File: config.mk
export PLATFORM = ihp-sg13g2
export DESIGN_NAME = led_fader_flat
export DESIGN_NICKNAME = d
export VERILOG_FILES = /design/src/rtl/led_fader_pkg.sv /design/src/rtl/led_fader_if.sv /design/src/rtl/led_fader_channel.sv /design/src/rtl/led_fader.sv /design/src/flat_wrapper.sv
export SDC_FILE = /design/constraint.sdc
export NUM_CORES = 1
export LEC_CHECK = 0
export ABC_AREA = 1
export BUFFER_PORTS_ARGS = -buffer_cell sg13g2_buf_2
export CORE_ASPECT_RATIO = 0.9
export CORE_MARGIN = 20
export CORE_UTILIZATION = 45
export CTS_BUF_LIST = sg13g2_buf_8 sg13g2_buf_16
export DETAILED_ROUTE_END_ITERATION = 8
export REMOVE_ABC_BUFFERS = 1
export SLEW_MARGIN = 0
export SYNTH_ARGS = -nofsm -noshare
export SYNTH_HDL_FRONTEND = slang
export SYNTH_SLANG_ARGS = --single-unit
File: constraint.sdc
create_clock -name CLK_IN -period 2.1 [get_ports CLK_IN]
set_input_delay 0.105 -clock CLK_IN [delete_from_list [all_inputs] [get_ports CLK_IN]]
set_output_delay 0.105 -clock CLK_IN [all_outputs]
set_load 0.005 [all_outputs]
File: src/rtl/led_fader_pkg.sv
// Shared defaults, ramp direction type and duty mapping for led_fader.
// Defining LED_FADER_GAMMA_EN switches level_eff from linear to a squared curve.
package led_fader_pkg;

  localparam int unsigned LED_FADER_CHANNELS = 5;
  localparam int unsigned LED_FADER_PWM_BITS = 8;
  localparam int unsigned LED_FADER_STEP_DIV = 65536;

  typedef enum logic [1:0] {
    RAMP_HOLD = 2'd0,
    RAMP_UP   = 2'd1,
    RAMP_DOWN = 2'd2
  } ramp_dir_e;

  function automatic int unsigned level_max(input int unsigned bits);
    return (32'd1 << bits) - 32'd1;
  endfunction

  function automatic int unsigned level_eff(input int unsigned level, input int unsigned bits);
`ifdef LED_FADER_GAMMA_EN
    // Full scale is pinned so a finished fade-in is truly constant on.
    if (level == level_max(bits)) begin
      return level;
    end
    return (level * level) >> bits;
`else
    return level & level_max(bits);
`endif
  endfunction

endpackage

File: src/rtl/led_fader_if.sv
// Request/drive bundle between the LED pattern logic (master) and led_fader (slave).
interface led_fader_if
  import led_fader_pkg::*;
#(
  parameter int unsigned CHANNELS = LED_FADER_CHANNELS
);

  logic [CHANNELS-1:0] led_req;
  logic [CHANNELS-1:0] led_out;
  logic                pwm_sync;
  logic                busy;

  modport master (
    output led_req,
    input  led_out,
    input  pwm_sync,
    input  busy
  );

  modport slave (
    input  led_req,
    output led_out,
    output pwm_sync,
    output busy
  );

endinterface

File: src/rtl/led_fader_channel.sv
// One LED channel: saturating brightness ramp, per-period duty latch and PWM compare.
// Duty mapping follows level_eff (linear, or gamma with LED_FADER_GAMMA_EN).
module led_fader_channel
  import led_fader_pkg::*;
#(
  parameter int unsigned PWM_BITS = LED_FADER_PWM_BITS
)
(
  input  logic                i_clk,
  input  logic                i_rst,
  input  logic                i_tick,
  input  logic                i_wrap,
  input  logic [PWM_BITS-1:0] i_pwm_cnt,
  input  logic                i_req,
  output logic                o_led,
  output logic                o_at_target
);

  localparam logic [PWM_BITS-1:0] MAX = PWM_BITS'(level_max(PWM_BITS));

  logic [PWM_BITS-1:0] r_level;
  logic [PWM_BITS-1:0] r_duty;
  logic                r_led;
  logic [PWM_BITS-1:0] w_level_next;
  logic [PWM_BITS-1:0] w_duty_next;
  ramp_dir_e           w_dir;

  always_comb begin
    w_dir = RAMP_HOLD;
    if (i_tick) begin
      if (i_req && (r_level != MAX)) begin
        w_dir = RAMP_UP;
      end else if (!i_req && (r_level != '0)) begin
        w_dir = RAMP_DOWN;
      end
    end
  end

  always_comb begin
    w_level_next = r_level;
    case (w_dir)
      RAMP_UP:   w_level_next = r_level + PWM_BITS'(1);
      RAMP_DOWN: w_level_next = r_level - PWM_BITS'(1);
      default:   w_level_next = r_level;
    endcase
  end

  assign w_duty_next = PWM_BITS'(level_eff(32'(r_level), PWM_BITS));

  // Duty captures the pre-update level on the wrap edge so a period never glitches.
  always_ff @(posedge i_clk or posedge i_rst) begin
    if (i_rst) begin
      r_level <= '0;
      r_duty  <= '0;
      r_led   <= 1'b0;
    end else begin
      r_level <= w_level_next;
      if (i_wrap) begin
        r_duty <= w_duty_next;
      end
      r_led <= (r_duty == MAX) ? 1'b1 : (i_pwm_cnt < r_duty);
    end
  end

  assign o_led       = r_led;
  assign o_at_target = i_req ? (r_level == MAX) : (r_level == '0);

endmodule

File: src/rtl/led_fader.sv
// LED PWM fader top: shared PWM counter, step prescaler, sync pulse and busy flag.
// Build option LED_FADER_GAMMA_EN selects gamma duty mapping in every channel.
module led_fader
  import led_fader_pkg::*;
#(
  parameter int unsigned CHANNELS = LED_FADER_CHANNELS,
  parameter int unsigned PWM_BITS = LED_FADER_PWM_BITS,
  parameter int unsigned STEP_DIV = LED_FADER_STEP_DIV
)
(
  input  logic       CLK_IN,
  input  logic       RST_IN,
  led_fader_if.slave bus
);

  localparam int unsigned         PS_BITS  = (STEP_DIV > 1) ? $clog2(STEP_DIV) : 1;
  localparam logic [PS_BITS-1:0]  PS_LAST  = PS_BITS'(STEP_DIV - 1);
  localparam logic [PWM_BITS-1:0] PWM_LAST = PWM_BITS'(level_max(PWM_BITS));

  logic [PWM_BITS-1:0] r_pwm_cnt;
  logic [PS_BITS-1:0]  r_presc;
  logic                r_pwm_sync;
  logic                r_busy;
  logic                w_tick;
  logic                w_wrap;
  logic [CHANNELS-1:0] w_led;
  logic [CHANNELS-1:0] w_at_target;

  assign w_tick = (r_presc == PS_LAST);
  assign w_wrap = (r_pwm_cnt == PWM_LAST);

  always_ff @(posedge CLK_IN or posedge RST_IN) begin
    if (RST_IN) begin
      r_pwm_cnt  <= '0;
      r_presc    <= '0;
      r_pwm_sync <= 1'b0;
      r_busy     <= 1'b0;
    end else begin
      r_pwm_cnt  <= r_pwm_cnt + PWM_BITS'(1);
      r_presc    <= w_tick ? '0 : r_presc + PS_BITS'(1);
      r_pwm_sync <= (r_pwm_cnt == '0);
      r_busy     <= ~&w_at_target;
    end
  end

  for (genvar g = 0; g < CHANNELS; g++) begin : g_ch
    led_fader_channel #(
      .PWM_BITS (PWM_BITS)
    ) u_ch (
      .i_clk       (CLK_IN),
      .i_rst       (RST_IN),
      .i_tick      (w_tick),
      .i_wrap      (w_wrap),
      .i_pwm_cnt   (r_pwm_cnt),
      .i_req       (bus.led_req[g]),
      .o_led       (w_led[g]),
      .o_at_target (w_at_target[g])
    );
  end

  assign bus.led_out  = w_led;
  assign bus.pwm_sync = r_pwm_sync;
  assign bus.busy     = r_busy;

endmodule

File: src/flat_wrapper.sv
// flat-port wrapper written by rule: the top's interface ports become plain ports
module led_fader_flat import led_fader_pkg::*;
#(
  parameter int unsigned CHANNELS = LED_FADER_CHANNELS,
  parameter int unsigned PWM_BITS = LED_FADER_PWM_BITS,
  parameter int unsigned STEP_DIV = LED_FADER_STEP_DIV
)
  (CLK_IN, RST_IN, bus_led_req, bus_led_out, bus_pwm_sync, bus_busy);
  led_fader_if #(.CHANNELS(CHANNELS)) bus_i ();
  input  logic CLK_IN;
  input  logic RST_IN;
  input wire logic [$bits(bus_i.led_req)-1:0] bus_led_req;
  output wire logic [$bits(bus_i.led_out)-1:0] bus_led_out;
  output wire logic [$bits(bus_i.pwm_sync)-1:0] bus_pwm_sync;
  output wire logic [$bits(bus_i.busy)-1:0] bus_busy;
  assign bus_i.led_req = bus_led_req;
  assign bus_led_out = bus_i.led_out;
  assign bus_pwm_sync = bus_i.pwm_sync;
  assign bus_busy = bus_i.busy;
  led_fader #(.CHANNELS(CHANNELS), .PWM_BITS(PWM_BITS), .STEP_DIV(STEP_DIV)) u_core (.CLK_IN(CLK_IN), .RST_IN(RST_IN), .bus(bus_i));
endmodule
Word-level counts from Yosys, hierarchy flattened
Cells that the tools add are included.
{"block": "word_totals", "reg_bits": 111, "in_bits": 7, "out_inout_bits": 7, "wordCells": 127}
{"block": "classes", "n_addsub": 12, "n_lt_le_gt_ge": 5, "n_eq_ne": 27, "n_mux": 31, "n_reduce_logical": 33}
{"cell": "$eq A8 B8 Y1 const B", "count": 11}
{"cell": "$pmux W8 S2", "count": 5}
{"cell": "$add A8 B1 Y8 const B", "count": 6}
{"cell": "$logic_not A8 Y1", "count": 6}
{"cell": "$lt A8 B8 Y1", "count": 5}
{"cell": "$ne A8 B8 Y1 const B", "count": 5}
{"cell": "$reduce_bool A8 Y1", "count": 5}
{"cell": "$sub A8 B1 Y8 const B", "count": 5}
{"cell": "$mux W2", "count": 15}
{"cell": "$add A16 B1 Y16 const B", "count": 1}
{"cell": "$eq A16 B16 Y1 const B", "count": 1}
{"cell": "$mux W16", "count": 1}
{"cell": "$eq A2 B1 Y1 const B", "count": 5}
{"cell": "$eq A2 B2 Y1 const B", "count": 5}
{"cell": "$logic_and A1 B1 Y1", "count": 10}
{"cell": "$mux W1", "count": 10}
{"cell": "$reduce_bool A2 Y1", "count": 5}
{"cell": "$logic_not A1 Y1", "count": 6}
{"cell": "$reduce_and A5 Y1", "count": 1}

Longest topological paths before layout
Gate-level depths: netlist of run 1.
{"block": "logic_depth", "ltp_word": 7, "mapped_depth": 22, "ltp_nobuf": 22}

Modules after synthesis
From an unflattened synthesis of run 1, not the netlist that was laid out.
{"block": "unflattened", "hier_cells": 825, "hier_area_um2": 11803.6}
{"module": "led_fader_channel (u_core.g_ch[1].u_ch ...)", "n_inst": 4, "cells_per_inst": 146, "area_per_inst_um2": 1973.9, "seq_area_each_um2": 832.8}
{"module": "led_fader_channel (u_core.g_ch[0].u_ch)", "n_inst": 1, "cells_per_inst": 147, "area_per_inst_um2": 1981.2, "seq_area_each_um2": 832.8}
{"module": "led_fader", "n_inst": 1, "cells_per_inst": 94, "area_per_inst_um2": 1926.9, "seq_area_each_um2": 1273.7}

Least setup slack after synthesis of run 1
Ideal clock, no wire load.
{"block": "synth_path", "kind": "register to register", "startpoint": "reg u_core.r_presc[0]", "endpoint": "reg u_core.g_ch[3].u_ch.r_level[7]", "setup_ns": 0.123, "arrival_time_ns": 2.222, "required_ns": 1.977, "path_slack_ns": -0.244, "stages_incl_launch_ff": 22, "n_path_buf": 1, "synth_period_minus_slack_ns": 2.344, "cell_sequence": "dfrbpq_1 > nand2_2 > nor3_2 > nand4_1 > nor3_2 > nand4_1 > nor3_2 > nand2_2 > nor2_2 > nand2_2 > buf_4 > xnor2_1 > nor2_2 > a21oi_2 > inv_4 > nand3_1 > nand3_1 > nand2_2 > nand2_1 > nand2_1 > nand2_1 > xnor2_1"}
{"block": "synth_between", "elab_chain_cells": 4, "word_cells_on_any_way": 6, "classes_between": "eq/ne: 3; mux: 2; reduce/logical: 1"}
{"item": "start, declared", "line": "led_fader.sv:21", "rtl": "logic [PS_BITS-1:0] r_presc;"}
{"item": "start signal, assigned", "line": "led_fader.sv:40", "rtl": "r_presc <= w_tick ? '0 : r_presc + PS_BITS'(1);"}
{"item": "$eq A16 B16 Y1 *", "line": "led_fader.sv:29", "rtl": "assign w_tick = (r_presc == PS_LAST);"}
{"item": "$mux W2 *", "line": "led_fader_channel.sv:30", "rtl": "if (i_tick) begin"}
{"item": "$eq A2 B2 Y1 / $eq A2 B1 Y1 (equally long branches)", "line": "led_fader_channel.sv:41", "rtl": "case (w_dir)"}
{"item": "$pmux W8 S2 / $reduce_bool A2 Y1 (equally long branches)"}
{"item": "end signal, assigned", "line": "led_fader_channel.sv:57", "rtl": "r_level <= w_level_next;"}
{"item": "end, declared", "line": "led_fader_channel.sv:21", "rtl": "logic [PWM_BITS-1:0] r_level;"}
Mark *: on every way between the ends. The rest lies on a longest branch, timed or not.
A chain may end at the register's enable or synchronous reset.

Final worst setup path of run 1
{"block": "layout_path", "startpoint": "reg u_core.r_presc[0]", "endpoint": "reg u_core.g_ch[0].u_ch.r_level[7]"}
{"block": "layout_between", "elab_chain_cells": 4, "word_cells_on_any_way": 6, "classes_between": "eq/ne: 3; mux: 2; reduce/logical: 1"}
{"item": "$eq A16 B16 Y1 *", "line": "led_fader.sv:29"}
{"item": "$mux W2 *", "line": "led_fader_channel.sv:30"}
{"item": "$eq A2 B2 Y1 / $eq A2 B1 Y1 (equally long branches)", "line": "led_fader_channel.sv:41"}
{"item": "$pmux W8 S2 / $reduce_bool A2 Y1 (equally long branches)"}
{"item": "end signal, assigned", "line": "led_fader_channel.sv:57"}
{"item": "end, declared", "line": "led_fader_channel.sv:21"}
Marks and branches as above.

==> results of run 1 <==
[tightest hold or removal path: stages]
cell and delay (ns):
buf_2 0.06, a21oi_1 0.09, nand4_1 0.06
[through the flow]
stage          utilization, %  instance area, µm²
2_1_floorplan               -               10900
3_3_place_gp             49.3               11700
3_5_place_dp             49.3               11700
4_1_cts                  55.7               13200
5_1_grt                  56.5               13400
6_report                 56.5               13400
[routing by layer]
metal   share of wire (%)  up-vias  track usage [%]
Metal1                  -     2925                -
Metal2                 55     2513             18.2
Metal3                 42      131             11.3
Metal4                2.8        4                0
Metal5               0.12        -                0
[state kept, by name, indices dropped and copies added (netlist names)]
name,count
u_core.g_ch.u_ch.r_level,40
u_core.g_ch.u_ch.r_duty,40
u_core.bus.busy,1
u_core.r_pwm_cnt,8
u_core.g_ch.u_ch.o_led,5
u_core.bus.pwm_sync,1
u_core.r_presc,16
[layout make-up]
| class | instances | area (µm²) |
|---|---|---|
| fill | 1282 | 10300 |
| multi-input combinational | 512 | 5060 |
| sequential | 111 | 5440 |
| clock buffer | 17 | 749 |
| timing repair buffer | 173 | 1580 |
| clock inverter | 1 | 5.44 |
| inverter | 105 | 610 |
[cells in the final DEF (no fill, tap or decap), drive strengths merged]
master,netlist,layout
a21o,2,2
a21oi,45,45
a221oi,6,6
a22oi,26,26
and2,1,1
buf,29,190
dfrbpq,111,111
inv,105,106
nand2,119,119
nand2b,8,8
nand3,29,29
nand3b,4,4
nand4,15,15
nor2,71,71
nor2b,18,18
nor3,8,8
nor4,20,20
o21ai,84,84
xnor2,50,50
xor2,6,6
[power breakdown]
group	internal, W	switching (W)
sequential	0.00285	0.0000249
clock	0.00114	0.000572
combinational	0.0000694	0.000117
[worst min path at each step]
stage,start,to,slack [ns]
global route,bus_led_req[3],u_core.bus.busy,0.10
CTS,bus_led_req[3],u_core.bus.busy,0.06
detailed placement,u_core.r_presc[11],u_core.r_presc[11],0.27
finish,bus_led_req[3],u_core.bus.busy,0.09
floorplan,bus_led_req[1],u_core.bus.busy,0.26
global placement,u_core.r_presc[7],u_core.r_presc[7],0.27
[cell families after synthesis]
family / synth area share, %
AOI/OAI and AO/OA: 14.2
DFF: 48.9
buffers and inverters: 7.39
and+or+nand+nor: 22.3
xor gates and xnor gates: 7.31
[timing repair]
item | CTS | global route
setup endpoints to repair | 24 | 41
pin swaps | 23 | 31
gates cloned | 0 | 0
gates resized for setup | 63 | 35
hold endpoints to repair | 0 | 0
setup buffers | 68 | 23
==> summary.txt, run 1 <==
Outcome
  – Outcome: complete, but fails checks
  – Failing checks: max-fanout violations, negative setup slack

Setup path
  – Worst Reg2Reg Path Length in Cells: 20
  – CP Cell Sequence: nand2_2 -> nor3_2 -> nand4_1 -> nor3_2 -> nand4_1 -> buf_2 -> nor3_2 -> nand2_2 -> nor2_2 -> buf_8 -> nand2_2 -> buf_8 -> buf_8 -> xnor2_1 -> nand4_1 -> buf_2 -> nand2_2 -> nand2b_1 -> nand3_1 -> nand2_1
  – Startpoint types: flop
  – Crit end category: flop
  – Slowest-stage cell, CP: dfrbpq_2
  – Setup crit end: u_core.g_ch[0].u_ch.r_level[7]
  – CP startpoint: u_core.r_presc[0]
  – Worst Path Buf+Inv: 5
  – Most frequent CP cell: nand2_2
  – Crit path required time: roughly 2.3 ns
  – R2R Path End: u_core.g_ch[0].u_ch.r_level[7]
  – Largest delay contributor family on the critical path: simple AND/OR/NAND/NOR gates
  – CP Max Fanout: 6
  – R2R Path Start: u_core.r_presc[0]
  – Worst EP arrival: around 2.6 ns
  – CP Depth: 20
  – Crit Path Class: reg2reg
  – Flop2flop setup slack: -0.28 ns
  – Slowest stage delay, CP: 0.19 ns

Yosys
  – Synth Register Bits: 111
  – Syn_area_per_cell: 14.7 µm²
  – Commonest cells post-synth: dfrbpq_1 (111), nand2_1 (107), inv_1 (100)
  – Cells after Synth: 757
  – Top-count cell post-synth: dfrbpq_1
  – Synth warn: 1
  – Sequential-to-total area share from yosys stat: roughly half
  – Area contributors post-synth: dfrbpq_1 (49%), nand2_1 (7.0%), o21ai_1 (6.8%)
  – Top FF cell, synth: dfrbpq_1
  – Synthesized cell area: 0.0111 mm²
  – Yosys cell types: 28
  – Synth area leader: dfrbpq_1
  – Top cell type's share of synthesized area: between 40% and 50%

STA
  – Worst Max-Slew Pin Slew: 0.299 ns
  – Max-slew violation count: 0
  – Fmax: 420 MHz
  – Fin crit period: around 2.4 ns
  – Worst Hold Margin: 0.0948 ns
  – Max-fanout violation count: 1
  – Max_slew headroom: 88.1%
  – Setup TNS: -4.40 ns
  – Worst Skew: 0.0254 ns
  – RSZ-0062 raised after global routing: yes
  – Final hold vios: 0
  – Worst Setup Slack, final: -0.282 ns
  – Final setup violation count: 30
  – Crit share post-route: 113%

Floorplanning
  – FP Rows: 38
  – Die X-Extent: 206 µm
  – Core area: between 0.02 and 0.025 mm²
  – Die area: ~0.04 mm²
  – Die H: 189 µm
  – Initial Util: 46.8%
  – IO Count: 14
  – N_taps: 0

Cells and area
  – Area Growth Syn to Fin: 20.8%
  – Cell Count, Final, Fillers Out: around 920
  – Final net count: 927
  – Share of layout cells above drive strength 1: 15.8%
  – Ant diodes: 0

Detailed routing
  – Wire length on Metal2: ~11000 µm
  – Drt initial violations: 362
  – DRC: 0
  – Routed wl Metal3: 8650 µm
  – Final ANT Viol Nets: 0
  – DRT Pass-1 Iters: 5
  – Via density: 6.06
  – WL Metal4: 566 µm
  – Via count: about 5.6k
  – Routed WL per cell: 22.2 µm
  – Final wirelength: 20400 µm

Global routing
  – Maximum number of pins on one net before global-route repair: 17
  – Total GRT Usage: between 7 and 8%
  – Vias in the first global route: 5613
  – GRT overflow: 0
  – Initial antenna violation count: 0
  – First-pass GRT wire length: 33500 µm

Clock network
  – CTS buffer count: 17
  – H-tree levels: 4
  – Clk slew on worst S/H paths: 0.03 ns
  – Longest Clk Path Bufs: 2
  – TritonCTS Sinks: 111
  – Clk root buf: buf_8
  – Post-CTS Hold Fix Bufs: 0
  – CTS tree: built
  – Skew-Pair Late Insertion Delay: 0.31 ns

Worst hold path
  – HP Class: in2reg
  – Hold Crit Depth: 3

Placement
  – Dpl hpwl: 14200 µm
  – Setup WS pre-CTS: -0.165 ns
  – IO buf count: 13
  – Placer congestion estimate: between 0.4 and 0.5
  – Placed Instances: 833

Pwr
  – Leakage power: 733 nW
  – Cell area power density: around 360 mW/mm²
  – Max VDD drop: 5.42 mV
  – Tot Pwr: 0.00478 W

Job
  – # Max-Cap Violations: 0
Note: power is estimated with default switching activity, not from simulation.
==> run 2: changes to the inputs <==
ABC_AREA = not set   (was 1)
==> run 2 against run 1 <==
The run ends with max-fanout violations unresolved. Design area fell by 14%. Via count down 23%. Area after synthesis down 1.6%. Flip-flop and latch count stayed put. Combinational power shrank 72%.
==> summary.txt, run 2 <==
Cells and area
  – Area of the multi-input gates: between 0.004 and 0.005 mm²
  – FILL cells: ~1.3k
  – Leading registers by flop count: u_core.g_ch.u_ch.r_duty (40), u_core.g_ch.u_ch.r_level (40), u_core.r_presc (16)
  – Final net count: 662
  – Most common cell after layout, fill and taps aside: dfrbpq_1
  – Ant diodes: 0
  – Share of layout cells above drive strength 1: between 7 and 8%
  – Cell Count, Final, Fillers Out: approximately 650
  – Area Growth Syn to Fin: 5.80%
  – Sequential cell area: about 0.0054 mm²
  – Final instance area: around 0.012 mm²
  – Commonest non-fill, non-tap cells in the layout: dfrbpq_1 (111), o21ai_1 (61), nand2_1 (56)

Clock network
  – H-tree levels: 4
  – Skew-Pair Late Insertion Delay: slightly above 0.3 ns
  – Clk root buf: buf_8
  – CTS buffer count: 17
  – Clk slew on worst S/H paths: ~0.030 ns
  – CTS tree: built
  – Post-CTS Hold Fix Bufs: 0
  – # resized after CTS: 0
  – TritonCTS Sinks: around 110
  – Longest Clk Path Bufs: 2
  – Post-CTS setup buffer count: 0

Pwr
  – Int Pwr: 0.00398 W
  – Max VDD drop: between 5 and 6 mV
  – Sw Share: roughly 13%
  – Sequential share of power: 61.5%
  – Clk pwr share: 37.4%
  – P_sw: slightly above 0.0006 W
  – Cell area power density: 397 mW/mm²
  – Leakage power: roughly 810 nW
  – Comb power frac: 1.1%

Global routing
  – First-pass GRT wire length: 26500 µm
  – GRT overflow: 0
  – Vias in the first global route: ~4.2k
  – Initial antenna violation count: 0
  – Total GRT Usage: 5.84%
  – Maximum number of pins on one net before global-route repair: 17

Worst hold path
  – HP Class: in2reg

Yosys
  – Sequential-to-total area share from yosys stat: 49.7%
  – Synth Register Bits: 111
  – Cells after Synth: 631
  – Area contributors post-synth: dfrbpq_1 (50%), xnor2_1 (6.1%), mux2_1 (6.0%)
  – Synth warn: 1
  – Yosys cell types: 35
  – Top cell type's share of synthesized area: 49.7%
  – Commonest cells post-synth: dfrbpq_1 (111), o21ai_1 (61), nand2_1 (56)
  – Syn_area_per_cell: 17.4 µm²
  – Synthesized cell area: ~0.011 mm²
  – Top FF cell, synth: dfrbpq_1
  – Synth area leader: dfrbpq_1
  – Top-count cell post-synth: dfrbpq_1

Setup path
  – CP Max Fanout: 8
  – Worst EP arrival: 1.93 ns
  – Most frequent CP cell: buf_1
  – Slowest stage delay, CP: 0.23 ns
  – Worst Path Buf+Inv: 2
  – Crit path required time: 2.28 ns
  – Startpoint types: flop
  – Crit Path Class: reg2reg
  – Slowest-stage cell, CP: and4_1
  – Crit end category: flop
  – CP Cell Sequence: and4_1 -> and3_1 -> nand3_1 -> buf_1 -> nor3_2 -> buf_1 -> nor2b_1 -> o21ai_1 -> xnor2_1
  – Largest delay contributor family on the critical path: simple AND/OR/NAND/NOR gates

Detailed routing
  – Final wirelength: 16200 µm
  – Via count: 4278
  – DRC: 0
  – Final ANT Viol Nets: 0
  – DRT Pass-1 Iters: 4
  – Via density: 6.54
  – Routed WL per cell: around 25 µm
  – Drt initial violations: 210

Placement
  – Placed Instances: roughly 640
  – Placed instance area: 0.0108 mm²
  – Setup WS pre-CTS: roughly 0.35 ns
  – IO buf count: 13
  – Dpl hpwl: 12000 µm
  – Placer congestion estimate: between 0.4 and 0.5

STA
  – Worst Max-Slew Pin Slew: 0.254 ns
  – Max_slew headroom: 89.9%
  – Worst Hold Margin: 0.0833 ns
  – Crit share post-route: 83.3%
  – Final setup violation count: 0
  – RSZ-0062 raised after global routing: no
  – Worst Skew: 0.00854 ns
  – Setup TNS: 0 ns
  – Max-slew violation count: 0
  – Fin crit period: about 1.7 ns
  – Final hold vios: 0
  – Max-fanout violation count: 1
  – Fmax: roughly 570 MHz
  – Worst Setup Slack, final: 0.350 ns

Floorplanning
  – Die H: 188 µm
  – Core area: 0.0236 mm²
  – N_taps: 0
  – Die area: 0.0384 mm²
  – IO Count: 14
  – Die X-Extent: slightly above 200 µm
  – FP Rows: 38
  – Initial Util: 46.4%

Job
  – # Max-Cap Violations: 0

Outcome
  – Failing checks: max-fanout violations
  – Outcome: complete, but fails checks
==> run 2: changes by cell type in the layout (fill, tap and decap cells not counted), sizes merged, moves of 13 or more <==
cell / delta
nor4: -15
a22oi: -21
mux2: +36
inv: -74
a21oi: -18
and3: +13
nor3: +14
o21ai: -23
nand2: -62
buf: -119
nor2: -34
==> run 2: final timing paths <==
kind / endpoint / cells past startpoint / slack, ns / start
max: u_core.g_ch[0].u_ch.r_level[3] / 9 / 0.35 / u_core.r_presc[0]
min: u_core.g_ch[0].u_ch.r_level[7] / 3 / 0.08 / bus_led_req[0]
max reg2reg: u_core.g_ch[0].u_ch.r_level[3] / 9 / 0.35 / u_core.r_presc[0]
min reg2reg: u_core.r_presc[8] / 1 / 0.28 / u_core.r_presc[8]
max in group asynchronous: u_core.g_ch[0].u_ch.r_level[3] / 5 / 1.33 / RST_IN
min in group asynchronous: u_core.r_presc[4] / 2 / 0.12 / RST_IN
==> run 2: power groups by stage <==
stage               clock network (W)  registers [W]   logic, W
floorplan                           0        0.00286  0.0000289
global placement                    0        0.00285  0.0000513
detailed placement                  0        0.00285  0.0000528
CTS                           0.00175        0.00283  0.0000529
global route                  0.00182        0.00282  0.0000578
finish                        0.00172        0.00283  0.0000518
==> run 2: final cells by class <==
type                            instances  area share (%)
Clock inverter                          1          0.0470
Inverter                               31            1.46
Sequential cell                       111            46.9
Multi-Input combinational cell        440            41.5
Clock buffer                           17            6.47
Timing Repair Buffer                   54            3.62
==> run 2: layer usage <==
metal | wire length (µm) | part of all wire [%] | vias up | global-route usage (%)
Metal1 | - | - | 2283 | -
Metal2 | 8530 | 53 | 1928 | 14.4
Metal3 | 7330 | 45 | 67 | 9.43
Metal4 | 367 | 2.3 | 0 | 0.0569
Metal5 | 0 | 0 | - | 0
==> run 2: logic make-up after synthesis <==
logic type,synth area share (%)
AO/OA/AOI/OAI,9.44
XOR/XNOR,8.09
buffers and inverters,6.46
flip-flops,49.7
multiplexers,5.97
AND/OR/NAND/NOR,20.4
==> run 2: stage by stage <==
step | total power, W | util, %
floorplan | 0.00289 | -
global placement | 0.00290 | 45.9
detailed placement | 0.00290 | 45.9
CTS | 0.00463 | 49.1
global route | 0.00470 | 49.1
finish | 0.00459 | 49.1
==> run 2: worst min-delay path: stages <==
cell	delay (ns)
buf_2	0.08
nor3_1	0.05
o21ai_1	0.08
==> run 3: changes to the inputs <==
clock period = 1.6 ns   (was 2.1 ns; I/O delays follow)
==> run 3 against run 2 <==
The flow still finishes with violations (max-fanout violations). Largest cell class unchanged. First-iteration DRC count rose by 37%. Via count rose by 2.6%. Routed wire length rose by 4.1%. Highest routed layer unchanged. Combinational power grew 45%. Register-to-register slack got worse by 0.25 ns. Total power grew 31%. Utilization rose by 0.85 points. Worst hold slack worse by 0.030 ns. Critical endpoint is now u_core.g_ch[4].u_ch.r_level[3]. Fmax rose by 17%. Clock-buffer cell count stayed put.
==> summary.txt, run 3 (same netlist as run 2, synthesis figures left out) <==
Clock network
  – Clk slew on worst S/H paths: 0.03 ns
  – Post-CTS setup buffer count: 0
  – TritonCTS Sinks: 111
  – CTS tree: built
  – Post-CTS Hold Fix Bufs: 0
  – Clk root buf: buf_8
  – Longest Clk Path Bufs: 2
  – Skew-Pair Late Insertion Delay: 0.30 ns
  – H-tree levels: 4
  – CTS buffer count: 17

Pwr
  – Max VDD drop: 5.40 mV
  – Tot Pwr: 0.00603 W
  – Leakage power: 799 nW
  – Cell area power density: approximately 500 mW/mm²

Detailed routing
  – Routed WL per cell: 25.0 µm
  – Final wirelength: ~17000 µm
  – Via count: 4390
  – DRC: 0
  – Via density: ~6.5
  – Final ANT Viol Nets: 0
  – DRT Pass-1 Iters: 4
  – Drt initial violations: 288

Cells and area
  – Final instance area: 0.0118 mm²
  – Leading registers by flop count: u_core.g_ch.u_ch.r_duty (40), u_core.g_ch.u_ch.r_level (40), u_core.r_presc (16)
  – Final net count: 684
  – Share of layout cells above drive strength 1: 8.43%
  – Area Growth Syn to Fin: 7.64%
  – Most common cell after layout, fill and taps aside: dfrbpq_1
  – Commonest non-fill, non-tap cells in the layout: dfrbpq_1 (111), o21ai_1 (61), nand2_1 (56)
  – Ant diodes: 0

STA
  – Max-fanout violation count: 1
  – Crit share post-route: 93.6%
  – Worst Skew: around 0.013 ns
  – Max_slew headroom: 89.4%
  – Fmax: 668 MHz
  – Max-slew violation count: 0
  – Worst Hold Margin: 0.0536 ns
  – Final hold vios: 0
  – Fin crit period: 1.50 ns
  – Final setup violation count: 0
  – Worst Max-Slew Pin Slew: 0.267 ns

Outcome
  – Outcome: complete, but fails checks
  – Failing checks: max-fanout violations

Setup path
  – R2R Path End: u_core.g_ch[4].u_ch.r_level[3]
  – Crit Path Class: reg2reg
  – CP Cell Sequence: and4_2 -> and3_1 -> nand3_1 -> buf_4 -> nor3_2 -> mux2_1 -> nor2_1 -> xor2_1
  – Worst EP arrival: 1.68 ns
  – Crit end category: flop
  – Crit path required time: ~1.8 ns
  – Worst Reg2Reg Path Length in Cells: 8
  – R2R Path Start: u_core.r_presc[5]
  – Slowest stage delay, CP: between 0.2 and 0.25 ns
  – Flop2flop setup slack: 0.10 ns
  – Slowest-stage cell, CP: dfrbpq_1
  – Startpoint types: flop
  – CP Max Fanout: 7

Floorplanning
  – Die X-Extent: 204 µm
  – Die area: 0.0384 mm²
  – Core area: 0.0236 mm²
  – Initial Util: 46.4%
  – N_taps: 0
  – FP Rows: 38
  – IO Count: 14
  – Die H: roughly 190 µm

Placement
  – Placer congestion estimate: 0.470
  – Dpl hpwl: 12800 µm
  – Placed instance area: approximately 0.011 mm²
  – IO buf count: 13

Global routing
  – First-pass GRT wire length: 27600 µm
  – Vias in the first global route: 4429
  – Initial antenna violation count: 0
  – Maximum number of pins on one net before global-route repair: 17
  – GRT overflow: 0
  – Total GRT Usage: 6.03%

Worst hold path
  – HP Start: bus_led_req[0]
  – Hold Crit Depth: 3
  – HP Class: in2reg
  – Hold Path Sink: u_core.g_ch[0].u_ch.r_level[7]

Job
  – # Max-Cap Violations: 0
[run 3: changes by cell type in the layout (fill, tap and decap cells not counted)]
cell,before,now
buf_8,1,2
nor2_1,34,33
nor2_2,3,4
buf_1,39,51
buf_4,0,1
buf_2,15,23
[run 3: per-layer routing]
metal   routed length, µm  global-route usage, %  share of wire, %  vias up
Metal3               7670                   10.0                45       97
Metal5                  0                      0                 0        -
Metal4                547                      0               3.2        0
Metal1                  -                      -                 -     2322
Metal2               8690                   14.6                51     1971
[run 3: how the worst max path moves through the flow]
stage                                   start                             end  slack (ns)  cells after the start
after global placement      u_core.r_presc[5]  u_core.g_ch[0].u_ch.r_level[4]        0.08                      9
after CTS                   u_core.r_presc[4]  u_core.g_ch[0].u_ch.r_level[4]        0.05                      9
final                       u_core.r_presc[5]  u_core.g_ch[4].u_ch.r_level[3]        0.10                      8
after detailed placement    u_core.r_presc[4]  u_core.g_ch[0].u_ch.r_level[4]        0.04                      9
after floorplan           u_core.r_pwm_cnt[2]   u_core.g_ch[0].u_ch.r_duty[0]       -1.06                      6
after global routing        u_core.r_presc[0]  u_core.g_ch[1].u_ch.r_level[2]    -0.00009                      8
[run 3: what timing repair did]
item / CTS / global route
resized for setup: 0 / 5
endpoints found under the hold margin: 0 / 0
endpoints found under the setup margin: 0 / 38
[run 3: layout make-up]
type,count,area (µm²)
Clock buffer,17,749
Sequential cell,111,5440
Inverter,31,169
Clock inverter,1,5.44
Timing Repair Buffer,76,617
Multi-Input combinational cell,440,4810
Fill cell,1335,11800
[run 3: power by group]
group / internal (W) / switching (W)
Clock: 0.00150 / 0.000752
Sequential: 0.00370 / 0.00000496
Combinational: 0.0000228 / 0.0000521
Total: 0.00522 / 0.000809
[run 3: per-stage QoR]
step | instances | worst slack (ns) | TNS, ns | utilization [%]
3_5_place_dp | 658 | 0.0400 | 0 | 46.7
6_report | 676 | 0.102 | 0 | 50.0
2_1_floorplan | 582 | -1.06 | -108.42 | -
5_1_grt | 676 | -0.0000857 | -0.0000857 | 50.0
3_3_place_gp | 658 | 0.0834 | 0 | 46.7
4_1_cts | 676 | 0.0490 | 0 | 49.9
[run 3: critical path: cells and delay by family (launching register included)]
| kind | cells | cell delay [ns] |
|---|---|---|
| flip-flops | 1 | 0.21 |
| multiplexers | 1 | 0.21 |
| buffers and inverters | 1 | 0.13 |
| AND/OR/NAND/NOR | 5 | 0.71 |
| XOR/XNOR | 1 | 0.12 |
